File: config.mk
export PLATFORM = ihp-sg13g2
export DESIGN_NAME = ad_vpp_meter
export DESIGN_NICKNAME = d
export VERILOG_FILES = /design/src/rtl/ad_meter_pkg.sv /design/src/rtl/ad_hyst_cmp.sv /design/src/rtl/ad_vpp_meter.sv
export SDC_FILE = /design/constraint.sdc
export NUM_CORES = 1
export LEC_CHECK = 0
export ABC_AREA = 1
export BUFFER_PORTS_ARGS = -buffer_cell sg13g2_buf_2
export CORE_UTILIZATION = 62
export DETAILED_ROUTE_END_ITERATION = 12
export GPL_ROUTABILITY_DRIVEN = 0
export PLACE_DENSITY = 0.87
export SETUP_SLACK_MARGIN = 0.3
export SYNTH_ARGS = -nofsm -noshare
export SYNTH_HDL_FRONTEND = slang
export SYNTH_SLANG_ARGS = --single-unit
export TNS_END_PERCENT = 20
File: constraint.sdc
create_clock -name clk -period 6.5 [get_ports clk]
set_clock_uncertainty 0.05 [all_clocks]
set_input_delay 0.65 -clock clk [delete_from_list [all_inputs] [get_ports clk]]
set_output_delay 0.65 -clock clk [all_outputs]
set_load 0.1 [all_outputs]
File: src/rtl/ad_meter_pkg.sv
// Shared defaults and small arithmetic helpers for the ADC amplitude meter.
// The saturating helpers work on plain 32-bit integers. Callers cast the
// result back to their own code width.
package ad_meter_pkg;

  // Default ADC code width and analogue scaling of the front end
  localparam int unsigned DEF_DW      = 12;
  localparam int unsigned DEF_VREF_MV = 5000;
  localparam int unsigned DEF_HYST    = 64;
  localparam int unsigned DEF_WIN_CYC = 50_000_000;

  // Width of the mV result and the guard bits used for the mV scaling product
  localparam int unsigned MV_W        = 16;

  // Mid-scale code for a dw-bit converter; this is the comparator's starting level
  function automatic int unsigned mid_code(input int unsigned dw);
    return 32'd1 << (dw - 32'd1);
  endfunction

  // Largest code representable in dw bits
  function automatic int unsigned full_code(input int unsigned dw);
    return (32'd1 << dw) - 32'd1;
  endfunction

  // a + b, clamped to the top of a dw-bit code range
  function automatic int unsigned sat_add(input int unsigned a,
                                          input int unsigned b,
                                          input int unsigned dw);
    int unsigned s;
    s = a + b;
    return (s > full_code(dw)) ? full_code(dw) : s;
  endfunction

  // a - b, clamped at code zero
  function automatic int unsigned sat_sub(input int unsigned a,
                                          input int unsigned b);
    return (a < b) ? 32'd0 : (a - b);
  endfunction

endpackage : ad_meter_pkg

File: src/rtl/ad_hyst_cmp.sv
// Hysteresis comparator that squares the ADC stream for the frequency counter.
// The switching levels are thresh+HYST and thresh-HYST. Both levels clamp to
// the code range, so a threshold near either rail still gives usable bounds.
// When the last window measured too little amplitude, the output holds its
// value. This stops noise on a flat input from clocking the counter.
module ad_hyst_cmp
  import ad_meter_pkg::*;
#(
  parameter int unsigned DW   = DEF_DW,
  parameter int unsigned HYST = DEF_HYST
) (
  input  logic          clk,
  input  logic          rst_n,
  input  logic [DW-1:0] i_sample,
  input  logic          i_valid,
  input  logic [DW-1:0] i_thresh,
  input  logic          i_sig_low,
  output logic          o_f_in
);

  logic [DW-1:0] w_hi;
  logic [DW-1:0] w_lo;
  logic          w_above;
  logic          w_below;
  logic          r_f_in;

  // Upper and lower switching levels, clamped to the code range
  assign w_hi    = DW'(sat_add(32'(i_thresh), HYST, DW));
  assign w_lo    = DW'(sat_sub(32'(i_thresh), HYST));

  // The comparisons are strict. A sample exactly on a level leaves the output unchanged.
  assign w_above = (i_sample > w_hi);
  assign w_below = (i_sample < w_lo);

  // Output register: set above the upper level, clear below the lower level, hold otherwise
  always_ff @(posedge clk or negedge rst_n) begin
    if (!rst_n) begin
      r_f_in <= 1'b0;
    end else if (i_valid && !i_sig_low) begin
      if (w_above) begin
        r_f_in <= 1'b1;
      end else if (w_below) begin
        r_f_in <= 1'b0;
      end
    end
  end

  assign o_f_in = r_f_in;

endmodule : ad_hyst_cmp

File: src/rtl/ad_vpp_meter.sv
// ADC amplitude meter and signal squarer.
// Each window of WIN_CYC clocks collects the minimum and maximum code of the
// valid samples. At the end of the window the block publishes:
//   - the two extremes,
//   - the mid-level used as the comparator threshold,
//   - a low-amplitude flag.
// One clock later it publishes the peak-to-peak amplitude in mV together
// with a one-cycle completion pulse. A window with no valid samples changes
// none of the published values.
module ad_vpp_meter
  import ad_meter_pkg::*;
#(
  parameter int unsigned DW      = DEF_DW,
  parameter int unsigned WIN_CYC = DEF_WIN_CYC,
  parameter int unsigned VREF_MV = DEF_VREF_MV,
  parameter int unsigned HYST    = DEF_HYST
) (
  input  logic            clk,
  input  logic            rst_n,
  input  logic [DW-1:0]   ad_data_in,
  input  logic            ad_valid,
  input  logic            clr,
  output logic            f_in,
  output logic [MV_W-1:0] vpp_mv,
  output logic [DW-1:0]   vmax_code,
  output logic [DW-1:0]   vmin_code,
  output logic [DW-1:0]   thresh_code,
  output logic            sig_low,
  output logic            meas_valid
);

  localparam int unsigned CW = (WIN_CYC > 1) ? $clog2(WIN_CYC) : 1;
  localparam int unsigned PW = DW + MV_W;

  localparam logic [CW-1:0] CNT_LAST   = CW'(WIN_CYC - 1);
  localparam logic [DW-1:0] LOW_LIM    = DW'(2 * HYST);
  localparam logic [DW-1:0] THRESH_RST = DW'(mid_code(DW));

  // Parameter sanity checks, evaluated at elaboration time
  if (DW < 8 || DW > 16) begin : g_bad_dw
    $error("ad_vpp_meter: DW must be within 8..16");
  end
  if (WIN_CYC < 4) begin : g_bad_win
    $error("ad_vpp_meter: WIN_CYC must be at least 4");
  end
  if (VREF_MV > 65535) begin : g_bad_vref
    $error("ad_vpp_meter: VREF_MV must fit in 16 bits");
  end
  if (HYST >= (32'd1 << (DW - 2))) begin : g_bad_hyst
    $error("ad_vpp_meter: HYST must be below 2^(DW-2)");
  end

  // Input capture stage
  logic [DW-1:0]   r_s_q;
  logic            r_v_q;

  // Window timing and running extremes
  logic [CW-1:0]   r_cnt;
  logic            r_seen;
  logic [DW-1:0]   r_cur_max;
  logic [DW-1:0]   r_cur_min;

  // Published window results
  logic [DW-1:0]   r_vmax;
  logic [DW-1:0]   r_vmin;
  logic [DW-1:0]   r_thresh;
  logic [DW-1:0]   r_vpp_code;
  logic            r_sig_low;
  logic            r_pend;
  logic [MV_W-1:0] r_vpp_mv;
  logic            r_meas_valid;

  // Combinational helpers
  logic            w_end;
  logic            w_close;
  logic [DW-1:0]   w_nmax;
  logic [DW-1:0]   w_nmin;
  logic [DW:0]     w_sum;
  logic [DW-1:0]   w_mid;
  logic [DW-1:0]   w_vpp;
  logic [PW-1:0]   w_prod;
  logic [MV_W-1:0] w_mv;

  // Register the ADC code on its strobe.
  // The strobe is delayed alongside it so the two stay aligned.
  // NOTE: state registers use non-blocking (<=) so every flop samples pre-edge values.
  // NOTE: plain pipeline/data flops are reset too; no memories exist here to exempt.
  always_ff @(posedge clk or negedge rst_n) begin
    if (!rst_n) begin
      r_s_q <= '0;
      r_v_q <= 1'b0;
    end else begin
      r_v_q <= ad_valid;
      if (ad_valid) begin
        r_s_q <= ad_data_in;
      end
    end
  end

  // This is the last cycle of the window. A window closes only if it saw at
  // least one sample, either earlier or on this cycle.
  assign w_end   = (r_cnt == CNT_LAST);
  assign w_close = w_end && (r_seen || r_v_q);

  // Extremes including the current sample.
  // The first sample of a window replaces both extremes outright.
  // NOTE: every always_comb output gets a default first so no latch is inferred.
  always_comb begin
    w_nmax = r_cur_max;
    w_nmin = r_cur_min;
    if (!r_seen) begin
      w_nmax = r_s_q;
      w_nmin = r_s_q;
    end else if (r_v_q) begin
      if (r_s_q > r_cur_max) begin
        w_nmax = r_s_q;
      end
      if (r_s_q < r_cur_min) begin
        w_nmin = r_s_q;
      end
    end
  end

  // The mid-level uses one extra bit so max+min cannot overflow before the halving.
  assign w_sum  = {1'b0, w_nmax} + {1'b0, w_nmin};
  assign w_mid  = DW'(w_sum >> 1);
  assign w_vpp  = w_nmax - w_nmin;

  // Scale codes to mV: (vpp * VREF_MV) / 2^DW, truncated.
  // The product is wide enough for any 16-bit reference voltage.
  assign w_prod = PW'(r_vpp_code) * PW'(VREF_MV);
  assign w_mv   = MV_W'(w_prod >> DW);

  // Window counter. It wraps every WIN_CYC clocks. A clear restarts it from zero.
  always_ff @(posedge clk or negedge rst_n) begin
    if (!rst_n) begin
      r_cnt <= '0;
    end else if (clr || w_end) begin
      r_cnt <= '0;
    end else begin
      r_cnt <= r_cnt + CW'(1);
    end
  end

  // Running extremes for the current window.
  // A clear or the end of a window marks the next window as empty.
  always_ff @(posedge clk or negedge rst_n) begin
    if (!rst_n) begin
      r_seen    <= 1'b0;
      r_cur_max <= '0;
      r_cur_min <= '0;
    end else if (clr || w_end) begin
      r_seen    <= 1'b0;
    end else if (r_v_q) begin
      r_seen    <= 1'b1;
      r_cur_max <= w_nmax;
      r_cur_min <= w_nmin;
    end
  end

  // Publish the extremes, threshold and amplitude code when a non-empty window closes
  always_ff @(posedge clk or negedge rst_n) begin
    if (!rst_n) begin
      r_vmax     <= '0;
      r_vmin     <= '0;
      r_thresh   <= THRESH_RST;
      r_vpp_code <= '0;
      r_sig_low  <= 1'b0;
    end else if (!clr && w_close) begin
      r_vmax     <= w_nmax;
      r_vmin     <= w_nmin;
      r_thresh   <= w_mid;
      r_vpp_code <= w_vpp;
      r_sig_low  <= (w_vpp < LOW_LIM);
    end
  end

  // Flag that the mV conversion of a freshly closed window is due next cycle
  always_ff @(posedge clk or negedge rst_n) begin
    if (!rst_n) begin
      r_pend <= 1'b0;
    end else begin
      r_pend <= !clr && w_close;
    end
  end

  // Deliver the mV amplitude with its completion pulse.
  // A clear arriving in between cancels both.
  always_ff @(posedge clk or negedge rst_n) begin
    if (!rst_n) begin
      r_vpp_mv     <= '0;
      r_meas_valid <= 1'b0;
    end else if (clr) begin
      r_meas_valid <= 1'b0;
    end else begin
      r_meas_valid <= r_pend;
      if (r_pend) begin
        r_vpp_mv <= w_mv;
      end
    end
  end

  // Squarer for the frequency counter. It works on the same delayed sample stream.
  ad_hyst_cmp #(
    .DW   (DW),
    .HYST (HYST)
  ) u_hyst_cmp (
    .clk       (clk),
    .rst_n     (rst_n),
    .i_sample  (r_s_q),
    .i_valid   (r_v_q),
    .i_thresh  (r_thresh),
    .i_sig_low (r_sig_low),
    .o_f_in    (f_in)
  );

  assign vpp_mv      = r_vpp_mv;
  assign vmax_code   = r_vmax;
  assign vmin_code   = r_vmin;
  assign thresh_code = r_thresh;
  assign sig_low     = r_sig_low;
  assign meas_valid  = r_meas_valid;

endmodule : ad_vpp_meter

## Word-level counts from Yosys, hierarchy flattened

Index checks and enable logic that the tools add are counted.

| word-level totals | value |
|---|---|
| flip-flop bits (word level) | 129 |
| output and inout bits | 55 |
| word-level logic and storage cells | 57 |

| cells by class | value |
|---|---|
| $add $sub $neg | 5 |
| multiply operators | 1 |
| order comparisons | 7 |
| equality and inequality tests | 1 |
| mux-type cells | 14 |
| bitwise operators | 2 |
| reduce and logical (&&, ||, !) cells | 12 |

Operator list:

| operator | number |
|---|---|
| 12-bit two-way mux | 8 |
| 26-bit by 1-bit adder with 26-bit output, second input constant | 1 |
| 26-bit equality test, second input constant | 1 |
| 26-bit two-way mux | 1 |
| 12-bit > comparator | 2 |
| 12-bit < comparator | 2 |
| 12-bit by 10-bit multiplier with 22-bit output, second input constant | 1 |
| 12-bit by 12-bit adder with 13-bit output | 1 |
| 12-bit by 7-bit adder with 13-bit output, second input constant | 1 |
| 13-bit by 12-bit > comparator with 1-bit output, second input constant | 1 |
| 12-bit by 7-bit < comparator with 1-bit output, second input constant | 1 |
| 12-bit by 8-bit < comparator with 1-bit output, second input constant | 1 |
| 12-bit subtractor | 1 |
| 12-bit by 7-bit subtractor with 12-bit output, second input constant | 1 |
| 2-bit AND reduction | 3 |
| 1-bit two-way mux | 5 |
| 2-bit nonzero test | 2 |
| 1-bit logical AND | 3 |
| 1-bit logical NOT | 2 |
| 1-bit logical OR | 2 |
| 1-bit NOT | 2 |

## Depth between registers and ports, before layout

Gate-level depths: netlist of the first run.

| depth | value |
|---|---|
| depth in word-level cells | 6 |
| mapped depth | 38 |
| mapped depth without buffers | 37 |

## By module

Synthesis of the first run repeated with hierarchy kept, for this count alone.

| second synthesis, totals | value |
|---|---|
| cells, all modules | 1272 |
| area, all modules | 16276.5 µm² |

By module, submodules not included:

| module | instances | cells each | area an instance (µm²) |
|---|---|---|---|
| ad_vpp_meter | 1 | 1135 | 15120.8 |
| ad_hyst_cmp | 1 | 137 | 1155.7 |

## Worst setup path before layout of the first run

Ideal clock, no wire load.

| timing | value |
|---|---|
| path type | register -> register |
| start point | register r_vpp_code[2] |
| end point | register r_vpp_mv[11] (netlist: vpp_mv[11]) |
| library setup time | 120 ps |
| data arrival time | 2351 ps |
| setup slack | 3980 ps |
| cell stages (with the launch flop) | 26 |
| path buffers | 1 |
| cell sequence | dfrbpq_1 -> buf_16 -> xnor2_1 -> xnor2_1 -> xnor2_1 -> xor2_1 -> xor2_1 -> nand2b_1 -> nand3_1 -> inv_2 -> o21ai_1 -> a21oi_2 -> nand2_2 -> and2_2 -> o21ai_1 -> nand2_2 -> o21ai_1 -> nand3b_1 -> nand2_2 -> nand2_2 -> nand2_2 -> nand3_1 -> nand2_1 -> nand2_2 -> nand3_1 -> nand2_2 |

| between the ends | value |
|---|---|
| cells in the longest elaborated chain, start to end | 1 |

Ends and longest elaborated chain:

| what | line | source |
|---|---|---|
| from (decl) | ad_vpp_meter.sv:67 | `logic [DW-1:0] r_vpp_code;` |
| from (signal assigned) | ad_vpp_meter.sv:173 | `r_vpp_code <= w_vpp;` |
| 12-bit by 10-bit multiplier with 22-bit output | ad_vpp_meter.sv:131 | `assign w_prod = PW'(r_vpp_code) * PW'(VREF_MV);` |
| to (signal assigned) | ad_vpp_meter.sv:198 | `r_vpp_mv <= w_mv;` |
| to (decl) | ad_vpp_meter.sv:70 | `logic [MV_W-1:0] r_vpp_mv;` |

No other way between the ends.
A chain may end at the register's enable or synchronous reset.

## Worst setup path in the final report of the first run

| timing | value |
|---|---|
| start point | register r_s_q[10] |
| end point | register r_thresh[11] (netlist: thresh_code[11]) |

| between the ends | value |
|---|---|
| cells in the longest elaborated chain, start to end | 5 |
| elaborated cells between the ends (all ways) | 9 |

Ends and longest elaborated chain:

| what | line | source |
|---|---|---|
| from (decl) | ad_vpp_meter.sv:54 | `logic [DW-1:0] r_s_q;` |
| from (signal assigned) | ad_vpp_meter.sv:95 | `r_s_q <= ad_data_in;` |
| 12-bit > comparator / 12-bit < comparator (equally long branches) | ad_vpp_meter.sv:115, ad_vpp_meter.sv:118 |  |
| 12-bit two-way mux (on tied branches) | ad_vpp_meter.sv:115, ad_vpp_meter.sv:118 |  |
| 12-bit two-way mux | ad_vpp_meter.sv:114 | `end else if (r_v_q) begin` |
| 12-bit two-way mux | ad_vpp_meter.sv:111 | `if (!r_seen) begin` |
| 12-bit by 12-bit adder with 13-bit output * | ad_vpp_meter.sv:125 | `assign w_sum = {1'b0, w_nmax} + {1'b0, w_nmin};` |
| to (signal assigned) | ad_vpp_meter.sv:172 | `r_thresh <= w_mid;` |
| to (decl) | ad_vpp_meter.sv:66 | `logic [DW-1:0] r_thresh;` |

Mark *: on every way between the ends. The rest lies on a longest branch, timed or not.

==> results of run 1 <==
-- cell usage after synthesis, types with 3 or more instances --
cell type	n
nand2_2	25
dfrbpq_1	129
and2_1	10
nand2_1	194
nor4_1	13
buf_8	6
nor2b_1	23
a21oi_1	88
buf_1	32
buf_2	4
nor3_1	32
nand3_1	45
o21ai_1	100
inv_4	3
nand2b_1	31
nand4_1	4
a22oi_1	18
inv_1	134
inv_2	10
xor2_1	36
nand3b_1	3
nor2_1	161
a21o_1	9
xnor2_1	69
buf_4	8
nor2_2	6
-- final cells by class --
cell class / instances / area [um^2] / share of cell area
clock buffers: 49 / 1500 / 0.0842
multi-input cells: 879 / 8120 / 0.455
tie cells: 3 / 21.8 / 0.00122
inverters: 147 / 835 / 0.0467
repair buffers: 129 / 1060 / 0.0592
clock inverters: 1 / 5.44 / 0.000305
flip-flops and latches: 129 / 6320 / 0.354
-- worst register-to-register path, delay by kind of cell (launching register included) --
family                 cells  stage delay [ns]
and+or+nand+nor           26             1.94
AOI/OAI and AO/OA          3             0.43
buffers and inverters      3             0.34
DFF                        1             0.23
-- state kept, by name, summed over array words and instances, names as in the netlist, 12 cells and up --
signal	count
r_s_q	12
vmin_code	12
r_cnt	26
r_cur_min	12
vmax_code	12
thresh_code	12
r_cur_max	12
vpp_mv	13
r_vpp_code	12
-- power by group through the flow --
| stage | Clock [W] | Combinational [W] | Sequential [W] |
|---|---|---|---|
| after floorplan | 0 | 0.000435 | 0.00123 |
| after global placement | 0 | 0.000588 | 0.00117 |
| after detailed placement | 0 | 0.000602 | 0.00117 |
| after CTS | 0.00104 | 0.000607 | 0.00116 |
| after global routing | 0.00108 | 0.000669 | 0.00117 |
| final | 0.00103 | 0.000607 | 0.00116 |
-- cell families (layout without fill, tap and decap cells) --
kind of cell,after synthesis,in the layout,share of synthesized area
XOR/XNOR,105,105,0.0959
flip-flops,129,129,0.398
buffers and inverters,199,326,0.0913
other,1,3,0.000457
AND/OR/NAND/NOR,556,556,0.285
AO/OA/AOI/OAI,218,218,0.129
-- how the worst max path moves through the flow --
stage                       start  depth (start not counted)         endpoint
floorplan           r_vpp_code[2]                         25       vpp_mv[11]
global placement        r_s_q[11]                         32  thresh_code[11]
detailed placement      r_s_q[11]                         32  thresh_code[11]
CTS                     r_s_q[11]                         32  thresh_code[11]
global route            r_s_q[11]                         32  thresh_code[11]
finish                  r_s_q[10]                         32  thresh_code[11]
-- metal layers --
layer / part of all wire / track usage
Metal5: 0 / 0
Metal3: 0.41 / 0.148
Metal2: 0.54 / 0.269
Metal4: 0.048 / 0.000462
-- through the flow --
step / instances / setup slack, ns / util / instance area, um^2
2_1_floorplan: 1210 / 3.98 / - / 15900
3_3_place_gp: 1287 / 3.60 / 0.660 / 16400
3_5_place_dp: 1287 / 3.43 / 0.660 / 16400
4_1_cts: 1337 / 3.39 / 0.721 / 17900
5_1_grt: 1337 / 3.05 / 0.721 / 17900
6_report: 1337 / 3.39 / 0.721 / 17900
==> metrics.txt, run 1 <==
# DRC=0; CP Data Required Time=6.71 ns; crit start category=flop; Hold Path Depth=1; Hold Startpoint=r_cnt[0]; Synth area leader=dfrbpq_1; TritonCTS clock tree=done; CP top delay family=simple AND/OR/NAND/NOR gates; Metal4 WL=1.36 mm; Gate power share=0.217; Crit Path Class=flop to flop; Reg clk slew, reported paths=0.02 ns; row cnt=41; routed vias=7895; Critical Path AT=3.32 ns; violated checks=fanout limit; Synth warnings=1; number of I/O port buffers=67; critical path's largest stage delay=0.25 ns; fraction of final layout cells sized beyond drive strength 1=0.126; Gate Count Post-Synth=1208; Metal3 WL post-DR=11.8 mm; max_cap viols=0; total CTS buffers=49; syn_area_per_cell=13.2 um^2; Hold Path Sink=r_cnt[0]; final slew viol count=0; worst hold-check path type=flop to flop; P_leak=547 nW; status=complete, but fails checks; Setup TNS=0 ns; mapped cell area=0.0159 mm^2; endpoints failing hold=0; relative slew slack=0.849; Metal2 wire length=15.4 mm; Buf/Inv on CP=3; First-pass DRT Iterations=5; Psw=0.000720 W; CTS Hold Bufs=0; # Taps=0; clock buffer depth=3; Post-CTS Resized=0; Initial Utilization=0.642; Final Cycle Share=0.478; clock sink total=129; DR vias/cell=5.91; Internal Pwr Total=0.00208 W; largest net degree at the start of global routing=17; share of power burned in registers=0.415; Total Routed Length=28.5 mm; crit-path max FO=7; most common library cell in the layout ignoring fill and taps=nand2_1; number of synthesized register bits=129; Die ar.=0.0381 mm^2; final antenna-violating net count=0; max-fanout violation count=1; Sw Ratio=0.257; first-pass GRT wire length=46.3 mm; Synth top area share=0.398; setup bufs post-CTS=0; n_diodes=0; part of the Yosys area used for sequential elements=0.398; DRT iter0 DRCs=467; R2R Path Start=r_s_q[10]; hpwl dp=21.4 mm; main area contributors after synthesis=dfrbpq_1 40%, nand2_1 8.9%, nor2_1 7.4%; die extent in y=195 um; Clk Latency, worst-skew pair=0.37 ns; f_max=322 MHz; Tot Pwr=0.00280 W; Worst Max-Slew Pin Slew=0.380 ns; Critical-path top delay cell=o21ai_1; total congestion overflow=0; post-synthesis cell type count=36; ys flop type=dfrbpq_1; WHS=0.219 ns; Clock Tree Root=buf_8; worst r2r path cells=32; Die W=195 um; power per cell area=157 mW/mm^2; fillers=1188; CP dominant cell by count=nand2_2; RSZ-0062 raised after global routing=no; Layout area overhead=12.4%; reg-to-reg endpoint=thresh_code[11]; GRT Overall Usage=0.101; vias in the first global route=7559; clock share of power=0.368; Period minus WS final=3.11 ns; CP Capture Type=flop; core box area=0.0248 mm^2; Avg WL per Cell=21.3 um; setup slack, reg-to-reg=3.39 ns; final-report setup violation count=0; worst vdd ir=0.00351 V; # IOs=71; antenna violations before repair=0; most frequent cells in the layout=194 x nand2_1, 161 x nor2_1, 135 x inv_1, 129 x dfrbpq_1, 100 x o21ai_1; # nets final=1354; # H-tree levels=5
Note: power is estimated with default switching activity, not from simulation.
==> run 2: changes to the inputs <==
- ABC_AREA: 1 -> 0
- CORE_UTILIZATION: 62 -> 57
- PLACE_DENSITY: 0.87 -> 0.83
- clock period: 6.5 -> 2.7 ns (I/O delays scaled with it)
==> metrics.txt, run 2 <==
Placed Area=0.0200 mm^2 (+22%); final-report setup violation count=10 (+10); total CTS buffers=49 (unchanged); largest net degree at the start of global routing=17 (unchanged); crit path to=thresh_code[10]; worst vdd ir=0.00375 V (+6.9%); DR vias/cell=6.63 (+12%); endpoints failing hold=0 (unchanged); Die ar.=0.0475 mm^2 (+25%); R2R Path Start=r_s_q[8]; routed vias=11300 (+43%); crit-path max FO=5 (-2); # nets final=1713 (+27%); P_leak=838 nW (+53%); First-pass DRT Iterations=4 (-1); Total Routed Length=43.2 mm (+51%); Synth top area share=0.331 (-0.0663); core box area=0.0331 mm^2 (+34%); Metal2 wire length=20.8 mm (+35%); Synth warnings=1 (unchanged); crit start category=flop; part of the Yosys area used for sequential elements=0.331 (-0.0663); # IOs=71 (unchanged); fraction of final layout cells sized beyond drive strength 1=0.156 (+0.0292); # Taps=0 (unchanged); CP Launch Point=r_s_q[8]; GRT Overall Usage=0.118 (+0.0171); Setup TNS=-0.882 ns (-0.882 ns); Layout area overhead=16.9%; final antenna-violating net count=0 (unchanged); hpwl dp=32.1 mm (+50%); Clk Latency, worst-skew pair=0.37 ns (about the same); vias in the first global route=10300 (+36%); most frequent cells in the layout=277 x buf_1, 186 x o21ai_1, 166 x nand2_1, 111 x dfrbpq_1, 107 x buf_2; worst r2r path cells=21 (-34%); die extent in y=218 um (+12%); WHS=0.0210 ns (-0.198 ns); total congestion overflow=0 (unchanged); ys flop type=dfrbpq_1; post-synthesis cell type count=44 (+22%); first-pass GRT wire length=66.9 mm (+45%); f_max=351 MHz (+9.3%); CP Capture Type=flop; clock sink total=129 (unchanged); Avg WL per Cell=25.4 um (+19%); Synth area leader=dfrbpq_1; n_diodes=0 (unchanged); reg-to-reg endpoint=thresh_code[10]; Gate Count Post-Synth=1377 (+14%); main area contributors after synthesis=dfrbpq_1 33%, o21ai_1 8.8%, nand2_1 6.5%; Initial Utilization=0.577 (-0.0652); Reg clk slew, reported paths=0.02 ns (about the same); max_cap viols=0 (unchanged); number of I/O port buffers=67 (unchanged); Die W=218 um (+12%); status=complete, but fails checks; setup slack, reg-to-reg=-0.15 ns (-3.54 ns); Clock Tree Root=buf_8; syn_area_per_cell=13.9 um^2 (+5.3%); DRT iter0 DRCs=987 (+110%); Biggest register=r_cnt; # H-tree levels=5 (unchanged); # DRC=0 (unchanged); relative slew slack=0.854 (+0.00519); violated checks=fanout limit, setup timing; number of synthesized register bits=129 (unchanged); clock buffer depth=3 (unchanged); RSZ-0062 raised after global routing=yes; TritonCTS clock tree=done; Final Cycle Share=1.05 (+0.576); power per cell area=305 mW/mm^2 (+95%); Metal3 WL post-DR=17.8 mm (+51%); row cnt=48 (+17%); Synth top cells by count=186 x o21ai_1, 170 x nand2_1, 129 x dfrbpq_1; Period minus WS final=2.85 ns (-0.263 ns); antenna violations before repair=0 (unchanged); CP Data Required Time=2.89 ns (-3.82 ns); final slew viol count=0 (unchanged); most common cell in the netlist=o21ai_1; mapped cell area=0.0191 mm^2 (+20%); Metal4 WL=4.38 mm (+220%); number of flip-flops in the largest register=26 (unchanged); Critical Path AT=3.04 ns (-0.28 ns); most common library cell in the layout ignoring fill and taps=buf_1; Crit Path Class=flop to flop; max-fanout violation count=1 (unchanged); fillers=1561 (+31%); worst hold-check path type=input port to flop; Final Cell Area=0.0223 mm^2 (+25%); Worst Max-Slew Pin Slew=0.367 ns (-0.0130 ns); final setup margin=-0.146 ns (-3.54 ns)
-- run 2: changes by cell type after synthesis, sizes merged, moves of 40 or more --
cell	change
nor2	-51
a221oi	+40
o21ai	+86
buf	+79
inv	-88
nand2	-46
-- run 2: report_power, final --
group          internal (W)  switching, W  total, W
Combinational      0.000642      0.000906   0.00155
Clock               0.00176      0.000720   0.00248
Sequential          0.00271     0.0000649   0.00278
Total               0.00511       0.00169   0.00681
-- run 2: worst max-delay path, stage by stage (launching register included) --
cell,delay (ns)
dfrbpq_2,0.20
or2_1,0.11
a221oi_1,0.16
nand4_1,0.14
a21o_2,0.17
buf_1,0.08
a21oi_2,0.12
buf_2,0.12
buf_2,0.09
mux2_1,0.18
nor3_2,0.10
buf_2,0.12
a221oi_1,0.05
o21ai_1,0.13
buf_2,0.12
a22oi_1,0.07
a22oi_1,0.12
nor2_2,0.06
o21ai_1,0.13
o21ai_1,0.13
xor2_1,0.12
mux2_1,0.13
-- run 2: worst min path at each step --
stage | start | endpoint | slack, ns | cells past startpoint
2_1_floorplan | r_cnt[0] | r_cnt[0] | 0.22 | 1
4_1_cts | ad_data_in[0] | r_s_q[0] | 0.0006 | 3
5_1_grt | ad_data_in[0] | r_s_q[0] | 0.006 | 3
6_report | ad_data_in[0] | r_s_q[0] | 0.02 | 3
3_3_place_gp | vpp_mv[4] | vpp_mv[4] | 0.22 | 2
3_5_place_dp | vpp_mv[5] | vpp_mv[5] | 0.23 | 2
-- run 2: cell type report --
class                           instances  area (um^2)  share of cell area
Tie cell                                3         21.8            0.000976
Inverter                               59          354              0.0159
Clock buffer                           50         1510              0.0678
Clock inverter                          1         5.44            0.000244
Sequential cell                       129         6350               0.285
Multi-Input combinational cell       1057        10800               0.485
Timing Repair Buffer                  398         3250               0.146
-- run 2: cells by family after synthesis --
kind of cell,count (synthesis),share of synthesized area
buffers and inverters,190,0.112
and+or+nand+nor,534,0.241
AOI/OAI and AO/OA,374,0.199
xor gates and xnor gates,126,0.0959
muxes,23,0.0220
other,1,0.000380
DFF,129,0.331
-- run 2: metal layers --
layer   global-route usage  part of all wire  vias to the layer above
Metal1                   -                 -                     5444
Metal2               0.310              0.48                     5099
Metal3               0.172              0.41                      693
Metal4             0.00678              0.10                       21
Metal5                   0            0.0041                        -
-- run 2: through the flow --
step           utilization  total power, W  worst slack, ns  instances
2_1_floorplan            -         0.00382           0.0758       1379
6_report             0.674         0.00681           -0.146       1697
3_5_place_dp         0.605         0.00411           -0.142       1592
3_3_place_gp         0.605         0.00407          -0.0420       1592
4_1_cts              0.667         0.00670         -0.00579       1678
5_1_grt              0.674         0.00704           -0.307       1697
-- run 2: repair_timing --
| item | in CTS | in global routing |
|---|---|---|
| setup endpoints to repair | 27 | 41 |
| gates resized for setup | 70 | 22 |
| setup buffers | 32 | 17 |
| endpoints found under the hold margin | 3 | 2 |
| hold buffers | 3 | 2 |
| pin swaps | 83 | 52 |
==> run 3: changes to the inputs <==
- ABC_AREA: 0 -> 1
- CORE_UTILIZATION: 57 -> 55
- PLACE_DENSITY: 0.83 -> 0.81
==> metrics.txt, run 3 (synthesis results as in run 1) <==
Seq. cell area=0.00635 mm^2 (about the same); Biggest register=r_cnt; # Taps=0 (unchanged); number of flip-flops in the largest register=26 (unchanged); Setup WS pre-CTS=-0.134 ns (+0.00796 ns); routed vias=8858 (-21%); most common library cell in the layout ignoring fill and taps=buf_1; Clock Tree Root=buf_8; number of I/O port buffers=67 (unchanged); CP dominant cell by count=buf_1; Die ar.=0.0420 mm^2 (-12%); final-report setup violation count=11 (+1); P_leak=681 nW (-19%); Initial Utilization=0.564 (-0.0124); fillers=1319 (-16%); GRT Overall Usage=0.101 (-0.0167); Critical-path top delay cell=xor2_1; total congestion overflow=0 (unchanged); Hold Path Depth=3 (unchanged); most frequent cells in the layout=207 x buf_1, 162 x nand2_1, 155 x nor2_1, 121 x inv_1, 113 x dfrbpq_1; worst r2r path cells=28 (+33%); f_max=351 MHz (-0.19%); max_cap viols=0 (unchanged); GR Layer Usage Metal3=0.152 (-0.0199); multi-input logic area=0.00836 mm^2 (-23%); max-fanout violation count=1 (unchanged); Worst Max-Slew Pin Slew=0.327 ns (-0.0398 ns); antenna violations before repair=0 (unchanged); Non-Filler Instances=1516 (-11%); Crit Path Class=flop to flop; row cnt=44 (-8.3%); final slew viol count=0 (unchanged); crit start category=flop; status=complete, but fails checks; GR Util Metal4=0.00583 (-0.000948); largest net degree at the start of global routing=17 (unchanged); Placed Cells=1337 (-16%); vias in the first global route=8288 (-19%); First-pass DRT Iterations=5 (+1); worst vdd ir=0.0206 V (+450%); die extent in y=205 um (-5.9%); total CTS buffers=49 (unchanged); clock buffer depth=3 (unchanged); Period minus WS final=2.85 ns (+0.00542 ns); violated checks=fanout limit, setup timing; CP Data Required Time=2.89 ns (about the same); Layout area overhead=23.3%; Reg clk slew, reported paths=0.03 ns (about the same); # H-tree levels=5 (unchanged); worst hold-check path type=input port to flop; Die W=205 um (-5.9%); TritonCTS clock tree=done; RSZ-0062 raised after global routing=yes; DRT iter0 DRCs=560 (-43%); # DRC=0 (unchanged); Metal2 GRT Util=0.261 (-0.0496); hpwl dp=22.8 mm (-29%); Total Routed Length=33.1 mm (-23%); # nets final=1533 (-11%); fraction of final layout cells sized beyond drive strength 1=0.184 (+0.0285); final setup margin=-0.151 ns (-0.00542 ns); WHS=0.0172 ns (-0.00373 ns); busiest grt layer=Metal2; critical path's largest stage delay=0.21 ns (about the same); post-layout util=0.696 (+0.0218); crit-path max FO=6 (+1); power per cell area=361 mW/mm^2 (+18%); Tot Pwr=0.00707 W (+3.9%); clock sink total=129 (unchanged); relative slew slack=0.870 (+0.0159); Clk Latency, worst-skew pair=0.37 ns (about the same); Avg WL per Cell=21.8 um (-14%); core box area=0.0282 mm^2 (-15%); first-pass GRT wire length=50.4 mm (-25%); Final Cycle Share=1.06 (+0.00201); Critical Path AT=3.04 ns (about the same); DR vias/cell=5.84 (-12%); final antenna-violating net count=0 (unchanged); n_diodes=0 (unchanged); # IOs=71 (unchanged); endpoints failing hold=0 (unchanged); CP Capture Type=flop
[run 3: cell count changes in the layout (fill, tap and decap cells not counted), sizes merged, moves of 8 or more]
cell    previous run  this run
a21o              21         9
a221oi            41         1
a22oi             29        18
and2              32        11
xor2              51        36
o21ai            186       100
buf              443       350
nand2            173       219
nor2             116       167
inv               60       148
or3                8         0
mux2              23         0
or2               11         1
[run 3: timing repair]
item	4_1_cts	5_1_grt
setup buffers	86	36
resized for setup	33	72
pin swaps	32	44
hold buffers	7	0
endpoints found under the hold margin	7	0
endpoints found under the setup margin	24	38
[run 3: final timing paths]
path	start	endpoint	slack (ns)
worst max-delay path	r_cur_max[11]	r_vpp_code[2]	-0.15
worst min-delay path	ad_data_in[11]	r_s_q[11]	0.02
worst max register to register	r_cur_max[11]	r_vpp_code[2]	-0.15
worst min register to register	vmin_code[0]	vmin_code[0]	0.24
max in group asynchronous	rst_n	vmax_code[11]	1.76
min in group asynchronous	rst_n	thresh_code[1]	0.12
[run 3: metrics by stage]
step / setup TNS, ns / area [um^2]
finish: -0.683 / 19600
global route: -4.10 / 19600
CTS: 0 / 19100
detailed placement: -0.676 / 16700
global placement: -0.0192 / 16700
floorplan: 0 / 15900
[run 3: final cells by class]
| class | count | share of cell area |
|---|---|---|
| clock buffer | 49 | 0.0767 |
| clock inverter | 1 | 0.000278 |
| inverter | 147 | 0.0442 |
| multi-input combinational | 879 | 0.427 |
| sequential | 129 | 0.324 |
| tie | 3 | 0.00111 |
| timing repair buffer | 308 | 0.127 |
[run 3: layer usage]
metal | vias to the layer above | part of all wire | wire length, um
Metal1 | 4562 | - | -
Metal2 | 3905 | 0.52 | 17100
Metal3 | 383 | 0.40 | 13300
Metal4 | 8 | 0.080 | 2640
Metal5 | - | 0.0012 | 40
[run 3: power by group]
group / switching [W] / total [W] / internal [W]
clock network: 0.000723 / 0.00248 / 0.00175
logic: 0.00107 / 0.00179 / 0.000722
registers: 0.0000844 / 0.00280 / 0.00272
total: 0.00188 / 0.00707 / 0.00519
[run 3: critical path: cells and delay by family (launching register included)]
kind            cells  cell delay [ns]
buf+inv            16             1.20
simple gates        7             0.72
xor+xnor            2             0.30
compound gates      3             0.28
flops               1             0.20
